==> src/rtl/chip8_pkg.sv <==
// chip8_pkg: shared scheduler state encoding and timer width for the CHIP-8 core
package chip8_pkg;
  typedef enum logic [1:0] {S_IDLE, S_ISSUE, S_WAIT} sched_state_t;
  localparam int TIMER_W = 8;
endpackage

==> src/rtl/rate_divider.sv <==
// rate_divider: free-running modulo-DIV counter emitting a 1-cycle tick on its last count
module rate_divider #(
  parameter int DIV = 10
) (
  input  logic clk_in,
  input  logic rst_in,
  output logic tick_out
);
  localparam int W = DIV > 1 ? $clog2(DIV) : 1;
  logic [W-1:0] cnt_q, cnt_d;
  assign tick_out = cnt_q == W'(DIV - 1);
  always_comb cnt_d = tick_out ? '0 : cnt_q + 1'b1;
  always_ff @(posedge clk_in) cnt_q <= rst_in ? '0 : cnt_d;
endmodule

==> src/rtl/chip8_exec_sched.sv <==
// chip8_exec_sched: paces CPU execute starts (run/step), owns delay/sound timers, watchdogs hung instructions
module chip8_exec_sched
  import chip8_pkg::*;
#(
  parameter int CLK_HZ   = 100_000_000,
  parameter int IPS      = 700,
  parameter int TIMER_HZ = 60,
  parameter int WDOG_CYC = 4096
) (
  input  logic               clk_in,
  input  logic               rst_in,
  input  logic               run_in,
  input  logic               step_in,
  input  logic               exec_ready_in,
  output logic               exec_start_out,
  input  logic               exec_done_in,
  input  logic               tmr_wr_in,
  input  logic               tmr_sel_in,
  input  logic [TIMER_W-1:0] tmr_data_in,
  output logic [TIMER_W-1:0] delay_out,
  output logic [TIMER_W-1:0] sound_out,
  output logic               beep_out,
  output logic               tick60_out,
  output logic               busy_out,
  output logic               wdog_err_out
);
  localparam int WW = $clog2(WDOG_CYC);
  sched_state_t state_q, state_d;
  logic ips_tick, issue, dec;
  logic ips_pend_q, ips_pend_d, step_pend_q, step_pend_d, err_q, err_d;
  logic [WW-1:0] wdog_q, wdog_d;
  logic [TIMER_W-1:0] delay_q, delay_d, sound_q, sound_d;
  rate_divider #(.DIV(CLK_HZ / IPS)) u_ips (.clk_in(clk_in), .rst_in(rst_in), .tick_out(ips_tick));
  rate_divider #(.DIV(CLK_HZ / TIMER_HZ)) u_t60 (.clk_in(clk_in), .rst_in(rst_in), .tick_out(tick60_out));
  assign issue = state_q == S_IDLE && exec_ready_in && (ips_pend_q || step_pend_q);
  assign dec = tick60_out && run_in;
  always_comb begin
    state_d = state_q;
    wdog_d = '0;
    err_d = err_q;
    case (state_q)
      S_IDLE:  state_d = issue ? S_ISSUE : S_IDLE;
      S_ISSUE: state_d = exec_done_in ? S_IDLE : S_WAIT;
      S_WAIT: begin
        if (exec_done_in) state_d = S_IDLE;
        else if (wdog_q == WW'(WDOG_CYC - 1)) begin
          err_d = 1'b1;
          state_d = S_IDLE;
        end else wdog_d = wdog_q + 1'b1;
      end
      default: state_d = S_IDLE;
    endcase
  end
  // A new event arriving on the consuming cycle is kept, so it is issued next time round.
  assign ips_pend_d = run_in && ((ips_pend_q && !issue) || ips_tick);
  assign step_pend_d = !run_in && ((step_pend_q && !issue) || step_in);
  assign delay_d = (tmr_wr_in && !tmr_sel_in) ? tmr_data_in
                 : (dec && delay_q != '0) ? delay_q - 1'b1 : delay_q;
  assign sound_d = (tmr_wr_in && tmr_sel_in) ? tmr_data_in
                 : (dec && sound_q != '0) ? sound_q - 1'b1 : sound_q;
  always_ff @(posedge clk_in) begin
    if (rst_in) begin
      state_q <= S_IDLE;
      ips_pend_q <= 1'b0;
      step_pend_q <= 1'b0;
      err_q <= 1'b0;
      wdog_q <= '0;
      delay_q <= '0;
      sound_q <= '0;
    end else begin
      state_q <= state_d;
      ips_pend_q <= ips_pend_d;
      step_pend_q <= step_pend_d;
      err_q <= err_d;
      wdog_q <= wdog_d;
      delay_q <= delay_d;
      sound_q <= sound_d;
    end
  end
  assign exec_start_out = state_q == S_ISSUE;
  assign busy_out = state_q != S_IDLE;
  assign delay_out = delay_q;
  assign sound_out = sound_q;
  assign beep_out = sound_q != '0;
  assign wdog_err_out = err_q;
endmodule

==> config.mk <==
export PLATFORM = asap7
export DESIGN_NAME = chip8_exec_sched
export DESIGN_NICKNAME = d
export VERILOG_FILES = /design/src/rtl/chip8_pkg.sv /design/src/rtl/rate_divider.sv /design/src/rtl/chip8_exec_sched.sv
export SDC_FILE = /design/constraint.sdc
export NUM_CORES = 1
export LEC_CHECK = 0
export BUFFER_PORTS_ARGS = -buffer_cell BUFx2_ASAP7_75t_R
export CAP_MARGIN = 20
export CORE_MARGIN = 1.2
export CORE_UTILIZATION = 38
export CORNER = TC
export DETAILED_ROUTE_END_ITERATION = 8
export GPL_TIMING_DRIVEN = 0
export SLEW_MARGIN = 10
export SYNTH_ARGS = -nofsm -noshare
export SYNTH_HDL_FRONTEND = slang
export SYNTH_SLANG_ARGS = --single-unit
==> constraint.sdc <==
# times in ps, capacitances in fF
create_clock -name clk_in -period 450 [get_ports clk_in]
set_clock_uncertainty 10 [all_clocks]
set_input_delay 90 -clock clk_in [delete_from_list [all_inputs] [get_ports clk_in]]
set_output_delay 90 -clock clk_in [all_outputs]
set_load 5 [all_outputs]
==> results.ini, run 1 <==
[logic_synthesis]
synth_warnings=1
leading_cell_type_by_number_of_instances_after_synthesis=DFFHQNx1
post_synth_main_area_contributors=DFFHQNx1, NAND2x1, AND3x1, AO21x1, OR2x2
synthesis.nets=402
avgSynthCellArea_um2=0.128
synth_area_leader_cell=DFFHQNx1
postSynthCellCount=386
synthDominantCellAreaShare=0.426
ys_top_cells_by_count=DFFHQNx1, NAND2x1, AND3x1
syn_area_um2=49.3
ys_async_sr_fraction=0
synth_ff_type=DFFHQNx1
postSynthRegisterBits=72
ys_seq_area_frac=0.426
post_synth_cell_types=25

[power_and_ir_drop]
share_of_power_burned_in_the_clock_network=0.368
share_seq_of_total_power=0.492
cell_internal_pwr_mw=0.302
power_switching_mw=0.105
power_switching_share=0.258
ir_worst_vdd_mv=2.59
leakage_nw=48.9
total_power_mw=0.407
comb_power_share=0.141
pd_cells_nw_per_um2=7240

[grt]
groute.usage.overall=0.0575
grt_overflow_total=0
global_route.peak_usage_layer=M2
first_global_vias=3229
wire_length_of_the_first_global_routing_pass_um=1450
grt_max_degree=13
gr-usage-m3=0.107
grt.m2_usage=0.136
globalRoutem4Util=0.0243

[place]
gp_congestion=0.509
post-place-cells=502
hpwlAfterDp_um=640
io_buffer_count=34

[setup_path]
required_ps=350
timing.critical_path.cells=NOR3x1 > AND5x1 > AND5x1 > AND5x1 > BUFx2
cell_with_the_largest_stage_delay_on_the_worst_path=DFFHQNx1
crit_path_class=reg2out
register_to_register_path_depth=6
critPathArrivalTime_ps=324
timing.critical_path.mode_cell=AND5x1
start_kind=register
peak_per_stage_delay_on_the_critical_path_ps=68
path_max_fanout=4
worst_setup_path_end_kind=output pin

[sta]
fmaxAchievable_mhz=2360
finalMaxSlewViolations=0
final.hold.worst_slack_ps=37.5
timing.slew.headroom=0.794
setup_tns_ps=0
rsz0062_at_grt=no
timing_worst_slew_pin_value_ps=65.9
post-route-period-util=0.942
final-setup-viol-count=0
hold_violations=0
post-route-min-period_ps=424

[routing]
routed_wirelength_um=872
routed-via-count=3450
drcViolationCount=0
dr.pass1.iters=4
wire_per_inst_um=1.68
post_drt_via_cell_ratio=6.66
post_route_ant_nets=0
detailedRoute.firstIterationViolations=94

[cts]
clkTransAtPathRegs_ps=24
ctsRootBufferMaster=BUFx4
numCtsBuffers=9
postCtsHoldBufs=0
clock_tree.htree_level_count=3
cts-root-to-sink-buffers=2
clk-insertion-delay-late_ps=63
cts.sinks=72
post_cts_resize_count=0
cts_tree=built
post-cts-setup-buffer-count=0

[die]
die-width_um=13.8
die-height_um=13.8
io-pin-count=37
rows=41
floorplan.core_area_um2=126
initial_standard_cell_utilization_of_the_core=0.393
die_area_um2=190

[worst_hold_path]
hold_path_depth=2
hold_path_class=in2reg

[finish]
share_of_post_route_cells_with_drive_strength_above_1=0.266
synthToLayoutAreaGrowth_pct=14.0
layout.cells.non_filler=518
finish.utilization=0.448
finish.net_count=447
diodes=0

[flow_run]
max_cap_violations=0

[status]
outcome=complete, no violations

-- critical path, delay by kind of cell, from the launching register on --
kind	cells	cell delay, ps
buffers and inverters	1	32
DFF	1	68
and+or+nand+nor	4	160
-- power groups by stage --
stage | clock [mW] | sequential, mW | combinational [mW]
3_3_place_gp | 0 | 0.208 | 0.0573
3_5_place_dp | 0 | 0.208 | 0.0574
6_report | 0.150 | 0.200 | 0.0573
5_1_grt | 0.159 | 0.201 | 0.0600
2_1_floorplan | 0 | 0.207 | 0.0468
4_1_cts | 0.152 | 0.200 | 0.0576
-- path summary, 6_finish.rpt --
check / startpoint / end / slack (ps)
setup reg to reg: u_ips.cnt_q[0]$_SDFF_PP0_ / u_ips.cnt_q[17]$_SDFF_PP0_ / 75
setup / recovery: u_t60.cnt_q[10]$_SDFF_PP0_ / tick60_out / 26
hold / removal: exec_ready_in / state_q[0]$_SDFFE_PP0P_ / 37
hold reg to reg: wdog_err_out$_SDFFE_PP0P_ / wdog_err_out$_SDFFE_PP0P_ / 42
-- layer usage --
layer  up-vias  routed length, um
M4          27                 62
M7           -                  0
M5           0                 26
M1        1436                  -
M3         143                395
M2        1844                388
M6           0                  0
-- per-stage QoR --
step                cell area (um2)  setup WS, ps
detailed placement             54.2          78.8
global route                   56.2          13.8
floorplan                      49.3          96.9
global placement               54.2          80.2
CTS                            56.2          23.5
finish                         56.2          26.0
-- sequential cells by signal, indices dropped and copies added, names as in the netlist --
name	flops
state_q	2
sound_out	8
ips_pend_q	1
step_pend_q	1
delay_out	8
wdog_err_out	1
wdog_q	12
u_ips.cnt_q	18
u_t60.cnt_q	21
-- layout by cell type, fill, tap and decap left out --
master    Yosys  routed
DFFHQNx1     72      72
OR5x1         6       6
OR3x1        16      16
OR2x2        18      18
BUFx24        0       1
NOR2x1       15      15
INVx1        31      31
AOI21x1       9       9
XOR2x2        4       4
AND3x1       46      46
OR4x1         6       6
XNOR2x1       2       2
OA211x2       6       6
INVx3         0       3
AND4x1        9       9
BUFx10        0       2
AND2x4        1       1
AND5x1        8       8
BUFx3         2       2
OA21x2        3       3
NAND2x1      49      49
NOR3x1        1       1
OAI21x1      12      12
AND2x2       15      15
OR3x2         1       1
BUFx2        16      51
AO32x1       13      13
AO21x1       25      25
BUFx4         0       9
-- layout make-up --
cell class	instances	area, um2
multi-input combinational	265	25.6
tap	82	2.39
sequential	72	21.0
clock buffer	13	1.84
timing repair buffer	34	2.48
clock inverter	3	0.219
inverter	31	1.36
buffer	18	1.34
fill	634	69.3
-- cell families after synthesis --
group           Yosys count  synth area share
xor+xnor                  6            0.0201
compound gates           68             0.145
flops                    72             0.426
simple gates            191             0.354
buf+inv                  49            0.0547
Power figures use the tool's default switching activity.
==> run 2, diff against run 1 <==
--- a/config.mk
+++ b/config.mk
@@ -5,6 +5,7 @@
 export SDC_FILE = /design/constraint.sdc
 export NUM_CORES = 1
 export LEC_CHECK = 0
+export ABC_AREA = 1
 export BUFFER_PORTS_ARGS = -buffer_cell BUFx2_ASAP7_75t_R
 export CAP_MARGIN = 20
 export CORE_MARGIN = 1.2
==> run 2 against run 1 <==
  * Via count increased by 11%
  * Utilization decreased by 1.0 points
  * Clock power about the same
  * Fmax increased by 14%
  * Non-clock buffer count decreased by 12
  * Count of clock-buffer cells in the layout decreased by 2
  * Sequential power about the same
  * Highest routed layer unchanged
  * Cell area increased by 23%
==> results.ini, run 2 <==
[routing]
routed-via-count=3820  ; +11%
drcViolationCount=0  ; unchanged
detailedRoute.firstIterationViolations=97  ; +3.2%
routed_wirelength_um=975  ; +12%
highest-signal-layer=M5
wire_per_inst_um=1.54  ; -8.5%
routed_length_on_m3_um=454  ; +15%
m2_length_um=445  ; +15%
wl_m4_um=43  ; -31%
post_drt_via_cell_ratio=6.03  ; -9.4%
post_route_ant_nets=0  ; unchanged
dr.pass1.iters=2  ; -2

[worst_hold_path]
hold_path_depth=1  ; -1
hold_path_class=reg2reg
worst_hold_path.endpoint=wdog_err_out$_SDFFE_PP0P_
worstHoldStart=wdog_err_out$_SDFFE_PP0P_

[die]
die_area_um2=231  ; +21%
rows=46  ; +12%
io-pin-count=37  ; unchanged
die-width_um=15.2  ; +10%
floorplan.core_area_um2=158  ; +26%
initial_standard_cell_utilization_of_the_core=0.393  ; -0.000413
die-height_um=15.2  ; +10%

[grt]
wire_length_of_the_first_global_routing_pass_um=1630  ; +12%
grt_max_degree=14  ; +1
first_global_vias=3738  ; +16%
groute.usage.overall=0.0542  ; -0.00323
grt_overflow_total=0  ; unchanged

[logic_synthesis]
synthDominantCellAreaShare=0.338  ; -0.0877
complex_gate_fraction_of_the_synthesized_area=0.126  ; -0.0191
synth_area_leader_cell=DFFHQNx1
avgSynthCellArea_um2=0.127  ; -0.98%
ys_seq_area_frac=0.338  ; -0.0877
post_synth_main_area_contributors=DFFHQNx1, NOR2x1, NAND2x1, OAI21x1, XOR2x2
ys_async_sr_fraction=0  ; unchanged
yosys.area_share.xor_xnor=0.0596  ; +0.0395
synthesis.nets=507  ; +26%
ys_top_cells_by_count=DFFHQNx1, NOR2x1, INVx1
synth_warnings=1  ; unchanged
syn_area_um2=62.1  ; +26%
postSynthCellCount=491  ; +27%
synthesized_area_fraction_occupied_by_adder_cells=0  ; unchanged
leading_cell_type_by_number_of_instances_after_synthesis=DFFHQNx1
synth_ff_type=DFFHQNx1
dominant_combinational_cell_family_by_area_after_synthesis=simple AND/OR/NAND/NOR gates
synthSimpleGateAreaFrac=0.408  ; +0.0537
postSynthRegisterBits=72  ; unchanged
post_synth_cell_types=36  ; +44%

[sta]
final.hold.worst_slack_ps=43.6  ; +6.12 ps
timing.slew.headroom=0.681  ; -0.113
setup_tns_ps=0  ; unchanged
timing_worst_slew_pin_value_ps=102  ; +36.3 ps
post-route-period-util=0.826  ; -0.116
post-route-min-period_ps=372  ; -52.2 ps
final-setup-viol-count=0  ; unchanged
fmaxAchievable_mhz=2690  ; +14%
finalMaxSlewViolations=0  ; unchanged
rsz0062_at_grt=no
hold_violations=0  ; unchanged

[power_and_ir_drop]
ir_worst_vdd_mv=1.65  ; -36%
pd_cells_nw_per_um2=6050  ; -17%
total_power_mw=0.419  ; +2.8%
leakage_nw=58.1  ; +19%

[setup_path]
critPathArrivalTime_ps=272  ; -52 ps
regToRegStartpoint=u_t60.cnt_q[13]$_SDFF_PP0_
crit_start=sound_out[0]$_SDFFE_PP0P_
minimum_setup_slack_among_reg_to_reg_paths_ps=152  ; +77 ps
worst_setup_path_end_kind=output pin
register_to_register_path_depth=8  ; +2
rr_endpoint=sound_out[2]$_SDFFE_PP0P_
required_ps=350  ; about the same
path_max_fanout=3  ; -1
start_kind=register
crit_path_class=reg2out

[cts]
numCtsBuffers=9  ; unchanged
clk-insertion-delay-late_ps=64  ; about the same
cts-root-to-sink-buffers=2  ; unchanged
clkTransAtPathRegs_ps=25  ; +2 ps
post_cts_resize_count=0  ; unchanged
cts.sinks=72  ; unchanged
cts_tree=built
ctsRootBufferMaster=BUFx4
clock_tree.htree_level_count=3  ; unchanged
post-cts-setup-buffer-count=0  ; unchanged
postCtsHoldBufs=0  ; unchanged

[finish]
layout.cells.most_common=DFFHQNx1
share_of_post_route_cells_with_drive_strength_above_1=0.307  ; +0.0408
largest_reg_flops=21  ; unchanged
layout.cells.most_common_list=DFFHQNx1, NOR2x1, INVx1, NAND2x1, BUFx2
largest_register=u_t60.cnt_q
top_regs=u_t60.cnt_q: 21 flops, u_ips.cnt_q: 18 flops, wdog_q: 12 flops
synthToLayoutAreaGrowth_pct=11.5
finish.net_count=552  ; +23%
diodes=0  ; unchanged

[flow_run]
max_cap_violations=0  ; unchanged

[place]
gp_congestion=0.522  ; +2.6%
io_buffer_count=34  ; unchanged
hpwlAfterDp_um=766  ; +20%

[status]
outcome=complete, no violations

## run 2: report_power, final
part | internal (mW) | switching [mW]
Combinational | 0.0291 | 0.0431
Sequential | 0.194 | 0.00522
Clock | 0.0727 | 0.0751
## run 2: routing by layer
metal  vias to the layer above  GRT usage
M7                           -          0
M6                           0          0
M5                           0     0.0236
M4                          27     0.0137
M3                         100      0.102
M2                        2063      0.125
M1                        1630          -
## run 2: worst max-delay path by stage
stage / endpoint / slack, ps / depth (start not counted)
2_1_floorplan: delay_out[3]$_SDFFE_PP0P_ / 152 / 6
3_3_place_gp: delay_out[3]$_SDFFE_PP0P_ / 126 / 6
3_5_place_dp: delay_out[3]$_SDFFE_PP0P_ / 124 / 6
4_1_cts: beep_out / 75 / 6
5_1_grt: beep_out / 66 / 6
6_report: beep_out / 78 / 6
## run 2: per-stage QoR
stage               utilization  setup slack (ps)  instance area [um2]  std cells
finish                    0.438              78.2                 69.3        633
global placement          0.425               126                 67.3        617
CTS                       0.438              75.2                 69.3        633
detailed placement        0.425               124                 67.3        617
global route              0.438              66.2                 69.3        633
floorplan                     -               152                 62.1        491
## run 2: cell families (layout without fill, tap and decap cells)
logic type | after synthesis | in the layout
buf+inv | 84 | 134
simple gates | 240 | 240
compound gates | 72 | 72
flops | 72 | 72
xor+xnor | 23 | 23
## run 2: layout make-up
cell class,instances,area (um2)
Clock inverter,5,0.423
Multi-Input combinational cell,335,36.9
Buffer,6,0.525
Timing Repair Buffer,34,2.48
Fill cell,814,89.0
Tap cell,92,2.68
Inverter,78,3.72
Sequential cell,72,21.0
Clock buffer,11,1.56
## run 2: worst max-delay path: stages, from the launching register on
cell	delay [ps]
DFFHQNx1	69
NAND2x2	30
NOR3x2	22
NAND3x2	23
NOR2x2	23
INVx4	11
BUFx2	28
==> run 3, diff against run 2 <==
==> constraint.sdc (replaced) <==
# times in ps, capacitances in fF
create_clock -name clk_in -period 310 [get_ports clk_in]
set_clock_uncertainty 10 [all_clocks]
set_input_delay 62 -clock clk_in [delete_from_list [all_inputs] [get_ports clk_in]]
set_output_delay 62 -clock clk_in [all_outputs]
set_load 5 [all_outputs]
==> run 3 against run 2 <==
  * The flow now finishes with violations (negative setup slack)
  * Critical path depth is the same
  * Sequential power grew 45%
  * Flip-flop and latch count unchanged
  * Register-to-register slack got worse by 140 ps
  * Die area unchanged
  * Setup slack got worse by 89 ps
  * Worst hold slack lost 26 ps
  * Largest cell class unchanged
  * Largest power group unchanged
==> results.ini, run 3 (synthesized netlist as in run 2, its figures left out) <==
[sta]
finalMaxSlewViolations=0  ; unchanged
final-setup-viol-count=2  ; +2
hold_violations=0  ; unchanged
worst_slack_ps=-10.3  ; -88.5 ps
rsz0062_at_grt=yes
timing_worst_slew_pin_value_ps=101  ; -0.943 ps
post-route-min-period_ps=320
post-route-period-util=1.03
timing.slew.headroom=0.683  ; +0.00295
fmaxAchievable_mhz=3120
setup_tns_ps=-13.3  ; -13.3 ps

[setup_path]
path_max_fanout=3  ; unchanged
required_ps=238  ; -112 ps
start_kind=register
worst_setup_path_end_kind=output pin
critPathBufInv=2  ; unchanged
critPathArrivalTime_ps=248  ; -23 ps
timing.critical_path.cells=NAND2x2 > NOR3x2 > NAND3x2 > NOR2x2 > INVx4 > BUFx6f
crit_path_class=reg2out
peak_per_stage_delay_on_the_critical_path_ps=68  ; about the same
cell_with_the_largest_stage_delay_on_the_worst_path=DFFHQNx1
critical_path.top_delay_family=simple AND/OR/NAND/NOR gates

[grt]
globalRoutem4Util=0.0136  ; -0.000172
first_global_vias=3831  ; +2.5%
wire_length_of_the_first_global_routing_pass_um=1660  ; +2.1%
grt.m2_usage=0.127  ; +0.00124
grt_max_degree=14  ; unchanged
groute.usage.overall=0.0555  ; +0.00124
global_route.peak_usage_layer=M2
grt_overflow_total=0  ; unchanged
gr-usage-m3=0.107  ; +0.00450

[worst_hold_path]
hold_path_class=in2reg

[routing]
dr.pass1.iters=2  ; unchanged
drcViolationCount=0  ; unchanged
post_route_ant_nets=0  ; unchanged
wire_per_inst_um=1.52  ; -1.5%
detailedRoute.firstIterationViolations=90  ; -7.2%
routed-via-count=3960  ; +3.7%
post_drt_via_cell_ratio=5.92  ; -1.9%
routed_wirelength_um=1020  ; +4.1%

[place]
io_buffer_count=34  ; unchanged
gp_congestion=0.522  ; unchanged
preCtsSetupSlack_ps=8.72  ; -116 ps
dpl_cell_area_um2=67.3  ; unchanged
post-place-cells=617  ; unchanged
hpwlAfterDp_um=766  ; unchanged

[die]
io-pin-count=37  ; unchanged
die-width_um=15.2  ; unchanged
rows=46  ; unchanged
die_area_um2=231  ; unchanged
die-height_um=15.2  ; unchanged
floorplan.core_area_um2=158  ; unchanged
initial_standard_cell_utilization_of_the_core=0.393  ; unchanged

[status]
violations=negative setup slack
outcome=complete, but fails checks

[finish]
layout.cells.most_common_list=NOR2x1, DFFHQNx1, INVx1, NAND2x1
layout.area.seq_um2=21.0  ; +0.14%
diodes=0  ; unchanged
share_of_post_route_cells_with_drive_strength_above_1=0.355  ; +0.0484
largest_reg_flops=21  ; unchanged
design_area_um2=72.7  ; +4.9%
synthToLayoutAreaGrowth_pct=17.0
top_regs=u_t60.cnt_q: 21 flops, u_ips.cnt_q: 18 flops, wdog_q: 12 flops
finish.net_count=588  ; +6.5%
fillerInstances=822  ; +0.98%
largest_register=u_t60.cnt_q
multi_input_logic_area_um2=36.9  ; unchanged
layout.cells.non_filler=669  ; +5.7%

[cts]
clk-insertion-delay-late_ps=64  ; about the same
numCtsBuffers=9  ; unchanged
cts.sinks=72  ; unchanged
ctsRootBufferMaster=BUFx4
clock_tree.htree_level_count=3  ; unchanged
cts-root-to-sink-buffers=2  ; unchanged
clkTransAtPathRegs_ps=26  ; about the same
cts_tree=built

[power_and_ir_drop]
total_power_mw=0.618  ; +47%
leakage_nw=65.2  ; +12%
ir_worst_vdd_mv=2.41  ; +47%
pd_cells_nw_per_um2=8500  ; +41%

[flow_run]
max_cap_violations=0  ; unchanged

==> run 3: final timing paths <==
path / from / slack, ps / end / cells past startpoint
hold reg to reg: wdog_err_out$_SDFFE_PP0P_ / 44 / wdog_err_out$_SDFFE_PP0P_ / 1
setup reg to reg: u_t60.cnt_q[4]$_SDFF_PP0_ / 10 / delay_out[1]$_SDFFE_PP0P_ / 11
setup / recovery: sound_out[0]$_SDFFE_PP0P_ / -10 / beep_out / 6
hold / removal: exec_done_in / 18 / state_q[1]$_SDFFE_PP0P_ / 4
==> run 3: area by class of cell <==
| type | count | area share |
|---|---|---|
| Inverter | 78 | 0.0514 |
| Buffer | 6 | 0.00722 |
| Tap cell | 92 | 0.0369 |
| Clock inverter | 5 | 0.00582 |
| Multi-Input combinational cell | 335 | 0.508 |
| Sequential cell | 72 | 0.289 |
| Timing Repair Buffer | 70 | 0.0803 |
| Clock buffer | 11 | 0.0215 |
==> run 3: worst register-to-register path, delay by kind of cell (launching register included) <==
kind	cells	stage delay [ps]
AO/OA/AOI/OAI	2	47
buffers and inverters	3	75
flip-flops	1	66
AND/OR/NAND/NOR	6	99
==> run 3: what timing repair did <==
action	CTS	global route
hold buffers	0	0
pin swaps	5	11
setup buffers	21	15
gates cloned	0	0
setup endpoints to repair	2	11
resized for setup	9	0
==> run 3: through the flow <==
stage | hold WS [ps] | util
after global placement | 43.9 | 0.425
after detailed placement | 44.1 | 0.425
final | 17.9 | 0.459
after global routing | 12.9 | 0.459
after floorplan | 41.9 | -
after CTS | 15.8 | 0.450
==> run 3: where the power goes <==
group	total (mW)	internal, mW	switching [mW]
Clock	0.215	0.106	0.109
Sequential	0.288	0.281	0.00701
Combinational	0.115	0.0495	0.0651
==> run 3: routing by layer <==
metal  routed length (um)  vias to the layer above
M1                      -                     1702
M2                    454                     2128
M3                    483                      101
M4                     45                       29
M5                     31                        0
M6                      0                        0
M7                      0                        -
